File: src/rtl/disp_pkg.sv
// Shared types and constants for the display scan controller.
// Optional feature macro used by the design: DISP_GHOST_BLANK_EN.
package disp_pkg;

    localparam int DIGIT_W    = 4;
    localparam int NUM_DIGITS = 4;

    typedef logic [DIGIT_W-1:0]            digit_t;
    typedef logic [DIGIT_W*NUM_DIGITS-1:0] disp_word_t;

    typedef enum logic [0:0] {
        DISPLAY = 1'b0,
        BLANK   = 1'b1
    } scan_state_e;

    // One-hot anode pattern (active high) for a digit index.
    function automatic logic [NUM_DIGITS-1:0] sel_onehot(input logic [1:0] idx);
        logic [NUM_DIGITS-1:0] oh;
        case (idx)
            2'd0:    oh = 4'b0001;
            2'd1:    oh = 4'b0010;
            2'd2:    oh = 4'b0100;
            2'd3:    oh = 4'b1000;
            default: oh = 4'b0000;
        endcase
        return oh;
    endfunction

endpackage

File: src/rtl/disp_prescaler.sv
// Digit-slot prescaler: counts 0..PRESCALE_DIV-1 and flags the last cycle.
module disp_prescaler #(
    parameter int unsigned PRESCALE_DIV = 100000
) (
    input  logic clk,
    input  logic rst,
    output logic tick
);

    localparam int unsigned CNT_W = $clog2(PRESCALE_DIV);
    localparam logic [CNT_W-1:0] CNT_MAX = CNT_W'(PRESCALE_DIV - 1);

    logic [CNT_W-1:0] cnt_q;
    logic [CNT_W-1:0] cnt_d;

    assign tick = (cnt_q == CNT_MAX);

    // Next count: wrap to zero after the last cycle of a slot.
    always_comb begin
        cnt_d = cnt_q;
        if (cnt_q == CNT_MAX) begin
            cnt_d = '0;
        end else begin
            cnt_d = cnt_q + CNT_W'(1);
        end
    end

    // Count register with synchronous reset.
    always_ff @(posedge clk) begin
        if (rst) begin
            cnt_q <= '0;
        end else begin
            cnt_q <= cnt_d;
        end
    end

endmodule

File: src/rtl/disp_scan_ctrl.sv
// Four-digit seven-segment scan controller with a frame-synchronous
// double-buffered display word. Macro DISP_GHOST_BLANK_EN adds a blanking
// interval at the start of every digit slot to suppress ghosting.
module disp_scan_ctrl #(
    parameter int unsigned PRESCALE_DIV = 100000
`ifdef DISP_GHOST_BLANK_EN
    ,
    parameter int unsigned DEAD_CYCLES  = 16
`endif
) (
    input  logic        clk,
    input  logic        rst,
    input  logic        upd_valid,
    output logic        upd_ready,
    input  logic [15:0] upd_data,
    input  logic [3:0]  en_mask,
    output logic [1:0]  sel,
    output logic [3:0]  an,
    output logic [3:0]  d0,
    output logic [3:0]  d1,
    output logic [3:0]  d2,
    output logic [3:0]  d3,
    output logic        frame_start
);

    import disp_pkg::*;

`ifdef DISP_GHOST_BLANK_EN
    localparam int unsigned DEAD_W = $clog2(DEAD_CYCLES + 1);
    localparam logic [DEAD_W-1:0] DEAD_LAST = DEAD_W'(DEAD_CYCLES - 1);
    localparam scan_state_e RESET_STATE = BLANK;
    logic [DEAD_W-1:0] dead_q;
    logic [DEAD_W-1:0] dead_d;
`else
    localparam scan_state_e RESET_STATE = DISPLAY;
`endif

    logic        tick;
    logic        wrap;
    logic [1:0]  sel_q, sel_d;
    logic [3:0]  an_q, an_d;
    disp_word_t  act_q, act_d;
    disp_word_t  pend_q, pend_d;
    logic        pend_full_q, pend_full_d;
    logic        frame_start_q, frame_start_d;
    scan_state_e state_q, state_d;

    disp_prescaler #(.PRESCALE_DIV(PRESCALE_DIV)) u_prescaler (
        .clk  (clk),
        .rst  (rst),
        .tick (tick)
    );

    assign wrap = tick && (sel_q == 2'd3);

    // Digit index, frame pulse and double-buffer handshake. The pending word
    // is only ever moved to the active buffer at a frame wrap; a word offered
    // on the wrap cycle itself lands in pending and waits for the next wrap.
    always_comb begin
        sel_d         = sel_q;
        act_d         = act_q;
        pend_d        = pend_q;
        pend_full_d   = pend_full_q;
        frame_start_d = wrap;
        if (tick) begin
            sel_d = sel_q + 2'd1;
        end else begin
            sel_d = sel_q;
        end
        if (wrap && pend_full_q) begin
            act_d       = pend_q;
            pend_full_d = 1'b0;
        end else if (upd_valid && !pend_full_q) begin
            pend_d      = upd_data;
            pend_full_d = 1'b1;
        end else begin
            pend_full_d = pend_full_q;
        end
    end

    // Scan FSM: anode drive follows the next digit index so anode and sel
    // switch on the same edge; the mask is applied every cycle.
    always_comb begin
        state_d = state_q;
        an_d    = an_q;
`ifdef DISP_GHOST_BLANK_EN
        dead_d  = dead_q;
        case (state_q)
            DISPLAY: begin
                if (tick) begin
                    state_d = BLANK;
                    dead_d  = '0;
                    an_d    = 4'hF;
                end else begin
                    an_d = ~(sel_onehot(sel_d) & en_mask);
                end
            end
            BLANK: begin
                if (dead_q == DEAD_LAST) begin
                    state_d = DISPLAY;
                    an_d    = ~(sel_onehot(sel_d) & en_mask);
                end else begin
                    dead_d = dead_q + DEAD_W'(1);
                    an_d   = 4'hF;
                end
            end
            default: begin
                state_d = BLANK;
                dead_d  = '0;
                an_d    = 4'hF;
            end
        endcase
`else
        case (state_q)
            DISPLAY: an_d = ~(sel_onehot(sel_d) & en_mask);
            default: begin
                state_d = DISPLAY;
                an_d    = ~(sel_onehot(sel_d) & en_mask);
            end
        endcase
`endif
    end

    // State and output registers; reset discards any pending word.
    always_ff @(posedge clk) begin
        if (rst) begin
            sel_q         <= 2'd0;
            an_q          <= 4'hF;
            act_q         <= '0;
            pend_q        <= '0;
            pend_full_q   <= 1'b0;
            frame_start_q <= 1'b0;
            state_q       <= RESET_STATE;
`ifdef DISP_GHOST_BLANK_EN
            dead_q        <= '0;
`endif
        end else begin
            sel_q         <= sel_d;
            an_q          <= an_d;
            act_q         <= act_d;
            pend_q        <= pend_d;
            pend_full_q   <= pend_full_d;
            frame_start_q <= frame_start_d;
            state_q       <= state_d;
`ifdef DISP_GHOST_BLANK_EN
            dead_q        <= dead_d;
`endif
        end
    end

    assign upd_ready   = ~pend_full_q;
    assign sel         = sel_q;
    assign an          = an_q;
    assign d0          = act_q[3:0];
    assign d1          = act_q[7:4];
    assign d2          = act_q[11:8];
    assign d3          = act_q[15:12];
    assign frame_start = frame_start_q;

endmodule

File: config.mk
export PLATFORM = asap7
export DESIGN_NAME = disp_scan_ctrl
export DESIGN_NICKNAME = d
export VERILOG_FILES = /design/src/rtl/disp_pkg.sv /design/src/rtl/disp_prescaler.sv /design/src/rtl/disp_scan_ctrl.sv
export SDC_FILE = /design/constraint.sdc
export NUM_CORES = 1
export LEC_CHECK = 0
export ABC_AREA = 1
export BUFFER_PORTS_ARGS = -buffer_cell BUFx2_ASAP7_75t_R
export CAP_MARGIN = 5
export CORE_MARGIN = 1
export CORE_UTILIZATION = 55
export CORNER = WC
export DETAILED_ROUTE_END_ITERATION = 10
export HOLD_SLACK_MARGIN = 12.0
export MAX_ROUTING_LAYER = M5
export PLACE_DENSITY = 0.88
export RECOVER_POWER = 50
export SLEW_MARGIN = 30
export SYNTH_ARGS = -nofsm -noshare
export SYNTH_HDL_FRONTEND = slang
export SYNTH_SLANG_ARGS = --single-unit
File: constraint.sdc
# times in ps, capacitances in fF
create_clock -name clk -period 730 [get_ports clk]
set_input_delay 146 -clock clk [delete_from_list [all_inputs] [get_ports clk]]
set_output_delay 146 -clock clk [all_outputs]
set_load 10 [all_outputs]
After elaboration in Yosys (flattened, before gate mapping)
Cells that the tools add are included.
{"block": "totals", "register_bits": 57, "latchBits": 0, "ram_bits": 0, "mem_bits_ro": 0, "inputBits": 23, "output_inout_bits": 24, "wordCells": 28, "mem_count": 0}
{"block": "classes", "add_sub_neg": 2, "n_mul": 0, "div_mod_pow": 0, "magnitude_cmp": 0, "eq_ne": 5, "shifts": 0, "muxes": 2, "bitwise_logic": 4, "n_reduce_logical": 8}
{"operator": "17-bit by 1-bit adder with 17-bit output (second input constant)", "count": 1}
{"operator": "17-bit == test (second input constant)", "count": 1}
{"operator": "4-bit one-hot mux with 4 select lines", "count": 1}
{"operator": "2-bit == test (second input constant)", "count": 3}
{"operator": "4-bit bitwise AND", "count": 1}
{"operator": "4-bit NOT", "count": 1}
{"operator": "2-bit OR reduction", "count": 2}
{"operator": "1-bit logical AND", "count": 3}
{"operator": "2-bit by 1-bit adder with 2-bit output (second input constant)", "count": 1}
{"operator": "2-bit by 1-bit == test with 1-bit output (second input constant)", "count": 1}
{"operator": "2-bit logical NOT", "count": 1}
{"operator": "2-bit two-way mux", "count": 1}
{"operator": "1-bit NOT", "count": 2}
{"operator": "2-bit AND reduction", "count": 1}
{"operator": "1-bit logical NOT", "count": 1}

Depth between registers and ports, before layout
Gate-level depths: netlist of run 1.
{"block": "depth", "ltp_word": 6, "mapped_depth": 9, "mapped_depth_nobuf": 9}

Modules after synthesis
A second synthesis of run 1 with hierarchy kept.
{"block": "hier_totals", "hier_cells": 322, "area_unflattened_um2": 43.434}
{"module": "disp_scan_ctrl", "instances": 1, "cells_each": 210, "area_each_um2": 28.314, "seq_area_each_um2": 11.664}
{"module": "disp_prescaler", "instances": 1, "cells_each": 112, "area_each_um2": 15.119, "seq_area_each_um2": 4.957}

Worst setup path after synthesis of run 1
OpenSTA, ideal clock, no wires.
{"block": "synth_timing", "path_kind": "reg-to-reg", "startpoint": "reg pend_full_q", "endpoint": "reg pend_q[10]", "setup_ps": 8.5, "t_arrival_ps": 416.4, "path_slack_ps": 305.2, "stages_incl_launch_ff": 7, "n_path_buf": 3, "period_less_slack_ps": 424.8, "path_cell_list": "DFFHQNx1 > BUFx4f > NAND2x1 > BUFx2 > NAND2x1 > OA211x2 > BUFx2"}
{"block": "synth_via", "elab_chain_cells": 3}
{"item": "from (decl)", "line": "disp_scan_ctrl.sv:44", "source": "logic pend_full_q, pend_full_d;"}
{"item": "from (signal assigned)", "line": "disp_scan_ctrl.sv:142", "source": "pend_full_q <= pend_full_d;"}
{"item": "1-bit logical NOT or 1-bit logical AND (tied branches)", "line": "disp_scan_ctrl.sv:73, disp_scan_ctrl.sv:70"}
{"item": "1-bit logical AND or 1-bit NOT (tied branches)"}
{"item": "2-bit AND reduction (no line) *"}
{"item": "to (signal assigned)", "line": "disp_scan_ctrl.sv:141", "source": "pend_q <= pend_d;"}
{"item": "to (decl)", "line": "disp_scan_ctrl.sv:43", "source": "disp_word_t pend_q, pend_d;"}
Mark *: on every way between the ends. The rest lies on a longest branch, timed or not.
A chain may end at the register's enable or synchronous reset.

Worst setup path after layout of run 1
{"block": "layout_timing", "startpoint": "reg u_prescaler.cnt_q[0]", "endpoint": "reg u_prescaler.cnt_q[9]"}
{"block": "layout_via", "elab_chain_cells": 2}
{"item": "from (decl)", "line": "disp_prescaler.sv:13", "source": "logic [CNT_W-1:0] cnt_q;"}
{"item": "from (signal assigned)", "line": "disp_prescaler.sv:33", "source": "cnt_q <= cnt_d;"}
{"item": "parallel branches: the longest is 2 deep, another holds 17-bit by 1-bit adder with 17-bit output"}
Parallel ways; which one is timed is not known.

==> results of run 1 <==
## through the flow
step	instances	cell area [µm²]	utilization, %	setup slack, ps	total power (W)
after floorplan	331	42.6	-	305	0.0000912
after global placement	415	45.5	60.3	264	0.0000917
after detailed placement	415	45.6	60.3	276	0.0000918
after CTS	430	47.0	62.1	204	0.000137
after global routing	430	46.7	61.7	169	0.000140
final	430	46.7	61.7	196	0.000136
## layout by cell type, fill, tap and decap left out
cell and n:
DFFHQNx1 57, NOR2x1 29, NAND3x2 2, INVx3 2
INVx2 4, AOI21x1 19, NAND3x1 23, INVx1 57
OA211x2 16, AOI211x1 1, XNOR2x2 1, AND2x2 6
BUFx4f 4, OAI21x1 19, AND3x1 12, XOR2x2 4
AND4x1 2, NOR2x2 3, OR3x1 2, BUFx10 1
AO21x1 1, BUFx2 58, NOR3x1 1, NAND2x1 42
## cells by family after synthesis
logic type / Yosys count / share of synthesized area [%]
buf+inv: 91 / 12.6
simple gates: 122 / 31.1
xor+xnor: 5 / 1.88
compound gates: 56 / 15.4
flops: 57 / 39.0
## cell type report
type                       count  area (µm²)
clock buffer                  14        1.33
timing repair buffer          49        3.57
multi-input combinational    183        20.4
fill                         392        28.9
tap                           64        1.87
inverter                      62        2.80
clock inverter                 1      0.0729
sequential                    57        16.6
## tightest hold or removal path: stages
cell and delay (ps):
BUFx2 26, NOR2x1 16, AOI211x1 14
## power by group
group	switching [W]	internal (W)
combinational	0.00000720	0.00000479
sequential	0.00000157	0.0000747
clock	0.0000251	0.0000222
total	0.0000339	0.000102
## state kept, by name, summed over array words and instances, names as in the netlist
| signal | cells |
|---|---|
| an | 4 |
| sel | 2 |
| pend_full_q | 1 |
| frame_start | 1 |
| pend_q | 16 |
| act_q | 16 |
| u_prescaler.cnt_q | 17 |
## path summary, 6_finish.rpt
| check | start | to | slack [ps] | depth (start not counted) |
|---|---|---|---|---|
| worst max-delay path | u_prescaler.cnt_q[0]$_SDFF_PP0_ | u_prescaler.cnt_q[9]$_SDFF_PP0_ | 196 | 7 |
| worst min-delay path | upd_valid | pend_full_q$_SDFFE_PP0P_ | 85 | 3 |
| worst max register to register | u_prescaler.cnt_q[0]$_SDFF_PP0_ | u_prescaler.cnt_q[9]$_SDFF_PP0_ | 196 | 7 |
| worst min register to register | act_q[7]$_SDFFE_PP0P_ | act_q[7]$_SDFFE_PP0P_ | 91 | 3 |
## layer usage
layer / routed length [µm] / global-route usage, % / vias to the layer above
M3: 306 / 14.5 / 80
M6: 0 / - / 0
M4: 42 / 3.07 / 41
M7: 0 / - / -
M1: - / - / 1082
M2: 227 / 14.5 / 1261
M5: 36 / 3.52 / 0
==> results_dict.tcl, run 1 <==
set metrics [dict create \
    routedWlPerCell_um 1.43 \
    area_delta_synth_final_pct 9.40 \
    yosysSeqAreaShare_pct 39.0 \
    min_period_ps 534 \
    wirelength_um 613 \
    ios 47 \
    htreeDepth 3 \
    max_slew.worst_pin.slew_ps 185 \
    gp_congestion 0.569 \
    status "complete, no violations" \
    fmax_ghz 1.87 \
    drive_gt1_share_pct 27.6 \
    clk_pin_slew_worst_paths_ps 44 \
    core_um2 75.6 \
    drtIter0Drc 62 \
    avgSynthCellArea_um2 0.129 \
    clk_latency_ps 93 \
    timing.final.crit_share_pct 73.2 \
    clockRootBuffer "BUFx2" \
    first_pass_iters 3 \
    cpMostUsedCell "NAND2x1" \
    cts_tree "built" \
    fp.dieH_um 10.8 \
    syn_nets 354 \
    p_per_area_nw_per_um2 2920 \
    cp_cell_sequence "NOR2x2, NAND2x1, INVx1, NAND3x1, NAND2x1, INVx2, AND3x1" \
    cp_num_buf_inv 2 \
    async_flop_share_pct 0 \
    startpoint_type "register" \
    port_buffers 46 \
    fp.dieW_um 10.8 \
    arrival_ps 603 \
    crit_required_ps 798 \
    final_antenna_net_count 0 \
    synth_cell_types 29 \
    grt_pass1_wl_mm 1.06 \
    yosys-top-cells-area "DFFHQNx1 39%, NAND3x1 8.3%, NAND2x1 8.2%" \
    crit_fanout 10 \
    dieArea_um2 117 \
    yosys_warnings 1 \
    diodes 0 \
    rsz0062_at_grt "no" \
    synth.largest_area_cell "DFFHQNx1" \
    tns_ps 0 \
    clkSinkCount 57 \
    drc 0 \
    overflow 0 \
    critical-path-top-delay-family "simple AND/OR/NAND/NOR gates" \
    vias_per_cell 5.73 \
    via_count 2464 \
    slew_violations 0 \
    setup_viol 0 \
    netlist.area_leader.share_pct 39.0 \
    cts_buffers 9 \
    synth-main-ff-cell "DFFHQNx1" \
    first_global_vias 2495 \
    slowest_stage "DFFHQNx1" \
    maxSlewHeadroom_pct 42.1 \
    cts_resized 0 \
    critPathKind "register to register" \
    postCtsSetupRepairBufs 0 \
    syn_area_um2 42.6 \
    dp_hpwl_um 478 \
    grt_max_degree 24 \
    cpPeakStageDelay_ps 112 \
    ir_drop_v 0.000972 \
    cts_hold_buf 0 \
    leakage_nw 519 \
    synthCells 331 \
    hold_class "input pin to register" \
    synthTopCellsByCount "57 x DFFHQNx1, 57 x INVx1, 40 x NAND2x1" \
    final_nets 385 \
    hold_violations 0 \
    globalRouteTotalUtil_pct 9.45 \
    cts_buffer_depth 2 \
    end_kind "register" \
    ys_ff_latch 57 \
    start_util_pct 56.4 \
    rows 32 \
    fin_skew_ps 9.23 \
    drv_cap 0 \
    holdWs_ps 85.0 \
]
Power figures use the tool's default switching activity.
==> inputs of run 2 (changes only) <==
- clock period: 730 -> 500 ps (I/O delays scaled with it)
==> run 2 against run 1 <==
Clock skew up 0.32 ps; sequential share of layout area decreased by 0.33 points; count of clock-buffer cells in the layout is 1 higher; highest routed layer unchanged; power is 48% higher; critical path depth is the same; die area unchanged; utilization rose by 0.58 points; final area is 0.94% higher; combinational power increased by 46%; non-clock buffer count up 1; wire length decreased by 2.1%.
==> results_dict.tcl, run 2 (same netlist as run 1, synthesis figures left out) <==
set metrics [dict create \
    status "complete, no violations" \
    cp_cell_sequence "NOR2x2, NAND2x2, INVx5, NAND3x2, NOR2x2, NAND3x1, AOI21x1" \
    fill_cells 387 \
    fp.dieH_um 10.8 \
    power_w 0.000202 \
    postCtsSetupRepairBufs 0 \
    port_buffers 46 \
    regArea_um2 16.6 \
    htreeDepth 3 \
    p_per_area_nw_per_um2 4280 \
    fp.dieW_um 10.8 \
    final_nets 386 \
    slew_violations 0 \
    wirelength_um 600 \
    tns_ps 0 \
    routedWlPerCell_um 1.39 \
    grt_max_degree 33 \
    dp_hpwl_um 466 \
    slowest_stage "DFFHQNx1" \
    fin_skew_ps 9.54 \
    setup_viol 0 \
    clkSinkCount 57 \
    rsz0062_at_grt "no" \
    layout_common_cells "62 x BUFx2, 57 x INVx1, 57 x DFFHQNx1" \
    holdWs_ps 40.7 \
    final_antenna_net_count 0 \
    cts_tree "built" \
    crit_fanout 17 \
    cpMostUsedCell "NOR2x2" \
    start_util_pct 56.4 \
    largest_reg_flops 17 \
    end_kind "register" \
    regMostFlops "u_prescaler.cnt_q" \
    hold_violations 0 \
    clk_latency_ps 91 \
    startpoint_type "register" \
    clockRootBuffer "BUFx2" \
    leakage_nw 527 \
    timing.final.crit_share_pct 86.3 \
    ir_drop_v 0.00147 \
    hold_class "input pin to register" \
    dp_slack_ps 82.4 \
    dieArea_um2 117 \
    first_global_vias 2533 \
    cts_buffers 9 \
    rows 32 \
    cts_resized 0 \
    drv_cap 0 \
    layout_setup_ws_ps 68.6 \
    globalRouteTotalUtil_pct 9.16 \
    first_pass_iters 3 \
    drc 0 \
    core_um2 75.6 \
    drive_gt1_share_pct 28.8 \
    gp_congestion 0.517 \
    max_slew.worst_pin.slew_ps 203 \
    arrival_ps 517 \
    multi_input_area_um2 20.6 \
    cts_hold_buf 0 \
    cts_buffer_depth 2 \
    final_common_cell "BUFx2" \
    ios 47 \
    overflow 0 \
    critPathKind "register to register" \
    maxSlewHeadroom_pct 36.6 \
    cpPeakStageDelay_ps 112 \
    fmax_ghz 2.32 \
    drtIter0Drc 68 \
    grt_pass1_wl_mm 1.05 \
    vias_per_cell 5.91 \
    largestRegisters "u_prescaler.cnt_q x17, act_q x16, pend_q x16" \
    diodes 0 \
    crit_required_ps 585 \
    via_count 2552 \
    min_period_ps 431 \
    area_delta_synth_final_pct 10.4 \
    clk_pin_slew_worst_paths_ps 44 \
]
## run 2: worst max-delay path: cells and delay by family, from the launching register on
family                 cells  cell delay (ps)
flip-flops                 1              112
buffers and inverters      1               26
AO/OA/AOI/OAI              1               20
AND/OR/NAND/NOR            5              259
## run 2: through the flow
stage               cells  cell area, µm²  util [%]
floorplan             331            42.6         -
global placement      416            45.6      60.4
detailed placement    416            45.6      60.4
CTS                   432            47.1      62.3
global route          432            47.1      62.3
finish                432            47.1      62.3
## run 2: power by group
group	switching [W]	leakage, nW	internal [W]	total, W
registers	0.00000268	152	0.000109	0.000112
clock network	0.0000370	22.7	0.0000351	0.0000721
logic	0.0000103	352	0.00000720	0.0000179
## run 2: metal layers
metal  up-vias  track usage (%)  wire length [µm]
M3         110             14.0               292
M1        1084                -                 -
M7           -                -                 0
M6           0                -                 0
M5           0             3.41                30
M2        1317             14.7               228
M4          41             2.39                48
## run 2: final timing paths
path | startpoint | endpoint | slack [ps] | cells after the start
hold / removal | en_mask[2] | an[2]$_SDFF_PP1_ | 41 | 4
setup / recovery | u_prescaler.cnt_q[0]$_SDFF_PP0_ | act_q[14]$_SDFFE_PP0P_ | 69 | 7
hold reg to reg | act_q[8]$_SDFFE_PP0P_ | act_q[8]$_SDFFE_PP0P_ | 92 | 3
setup reg to reg | u_prescaler.cnt_q[0]$_SDFF_PP0_ | act_q[14]$_SDFFE_PP0P_ | 69 | 7
## run 2: cell type report
cell class / count / share of cell area, %
flip-flops and latches: 57 / 35.3
multi-input cells: 183 / 43.8
clock inverters: 1 / 0.155
repair buffers: 50 / 7.74
clock buffers: 15 / 2.97
well taps: 64 / 3.96
inverters: 62 / 6.04
==> inputs of run 3 (changes only) <==
- MAX_ROUTING_LAYER: M5 -> unset
==> run 3 against run 2 <==
Worst setup slack better by 6.3 ps; sequential share of layout area up 0.16 points; clock skew up 0.43 ps; largest cell class unchanged; largest power group unchanged; non-clock buffer count unchanged; utilization down 0.29 points; global-route usage down 2.0 points; sequential power about the same.
==> results_dict.tcl, run 3 (same netlist as run 1, synthesis figures left out) <==
set metrics [dict create \
    grt_pass1_wl_mm 1.05 \
    drc 0 \
    rsz0062_at_grt "no" \
    clockRootBuffer "BUFx2" \
    startpoint_type "register" \
    routedWlPerCell_um 1.41 \
    cts_buffers 9 \
    min_period_ps 425 \
    globalRouteTotalUtil_pct 7.14 \
    setup_viol 0 \
    m4WireLength_um 63 \
    drtIter0Drc 58 \
    dp.cells 416 \
    cts_resized 0 \
    maxSlewHeadroom_pct 36.1 \
    fp.dieH_um 10.8 \
    cp_num_buf_inv 1 \
    first_global_vias 2550 \
    max_slew.worst_pin.slew_ps 204 \
    holdWs_ps 39.5 \
    final_antenna_net_count 0 \
    ios 47 \
    cts_tree "built" \
    cp_cell_sequence "NOR2x2, NAND2x2, INVx5, NAND3x2, NOR2x2, NAND3x1, AOI21x1" \
    gp_congestion 0.519 \
    cp-startpoint "u_prescaler.cnt_q[0]$_SDFF_PP0_" \
    crit_fanout 17 \
    drive_gt1_share_pct 28.8 \
    leakage_nw 521 \
    design_area_um2 46.9 \
    critPathKind "register to register" \
    timing.final.crit_share_pct 85.0 \
    min-delay-start "upd_valid" \
    ir_drop_v 0.00122 \
    clk_latency_ps 93 \
    m2_length_um 221 \
    wirelength_um 611 \
    route.m3.wl_um 294 \
    cpPeakStageDelay_ps 112 \
    grt_max_degree 33 \
    start_util_pct 56.4 \
    hold_class "input pin to register" \
    final_nets 386 \
    largestRegisters "u_prescaler.cnt_q x17, act_q x16, pend_q x16" \
    htreeDepth 3 \
    layout_common_cells "62 x BUFx2, 57 x INVx1, 57 x DFFHQNx1" \
    dr.max_layer_used "M5" \
    p_per_area_nw_per_um2 4110 \
    area_delta_synth_final_pct 9.91 \
    power_w 0.000193 \
    vias_per_cell 6.01 \
    dpl-instance-area_um2 45.6 \
    dp_hpwl_um 462 \
    regMostFlops "u_prescaler.cnt_q" \
    postCtsSetupRepairBufs 0 \
    slowest_stage "DFFHQNx1" \
    status "complete, no violations" \
    diodes 0 \
    first_pass_iters 4 \
    via_count 2596 \
    largest_reg_flops 17 \
    critical-path-top-delay-family "simple AND/OR/NAND/NOR gates" \
    port_buffers 46 \
    fin_skew_ps 9.98 \
    dieArea_um2 117 \
    arrival_ps 514 \
    rows 32 \
    post_layout_nonfiller_instances 432 \
    cts_buffer_depth 2 \
    overflow 0 \
    final_common_cell "BUFx2" \
    drv_cap 0 \
    clkSinkCount 57 \
    end_kind "register" \
    clk_pin_slew_worst_paths_ps 47 \
    reg2reg_from "u_prescaler.cnt_q[0]$_SDFF_PP0_" \
    slew_violations 0 \
    core_um2 75.6 \
    fmax_ghz 2.35 \
    crit_required_ps 589 \
    cpMostUsedCell "NOR2x2" \
    hold_violations 0 \
    cts_hold_buf 0 \
    tns_ps 0 \
    fp.dieW_um 10.8 \
]
[run 3: metrics by stage]
step	setup slack, ps	util (%)
after global placement	87.5	60.4
after detailed placement	84.6	60.4
after CTS	73.3	62.0
after global routing	57.7	62.0
final	74.9	62.0
after floorplan	75.2	-
[run 3: report_power, final]
part / switching [W] / internal, W / total, W / leakage [nW]
sequential: 0.00000272 / 0.000109 / 0.000112 / 152
clock: 0.0000374 / 0.0000255 / 0.0000630 / 17.2
combinational: 0.0000103 / 0.00000720 / 0.0000179 / 352
[run 3: area by class of cell]
class,instances,area (µm²)
fill,373,28.7
multi-input combinational,183,20.6
sequential,57,16.6
timing repair buffer,50,3.65
inverter,62,2.84
tap,64,1.87
clock buffer,14,1.11
clock inverter,2,0.146
[run 3: path summary, 6_finish.rpt]
check	endpoint	slack, ps	depth (start not counted)
setup / recovery	act_q[14]$_SDFFE_PP0P_	75	7
hold / removal	pend_full_q$_SDFFE_PP0P_	39	3
setup reg to reg	act_q[14]$_SDFFE_PP0P_	75	7
hold reg to reg	act_q[5]$_SDFFE_PP0P_	92	3
[run 3: worst min-delay path, cell delays in order]
cell	delay, ps
BUFx2	26
NOR2x1	17
AOI211x1	15
[run 3: layer usage]
layer,global-route usage [%],up-vias
M1,-,1083
M2,14.5,1355
M3,14.2,119
M4,3.46,39
M5,2.81,0
M6,0,0
M7,0,-
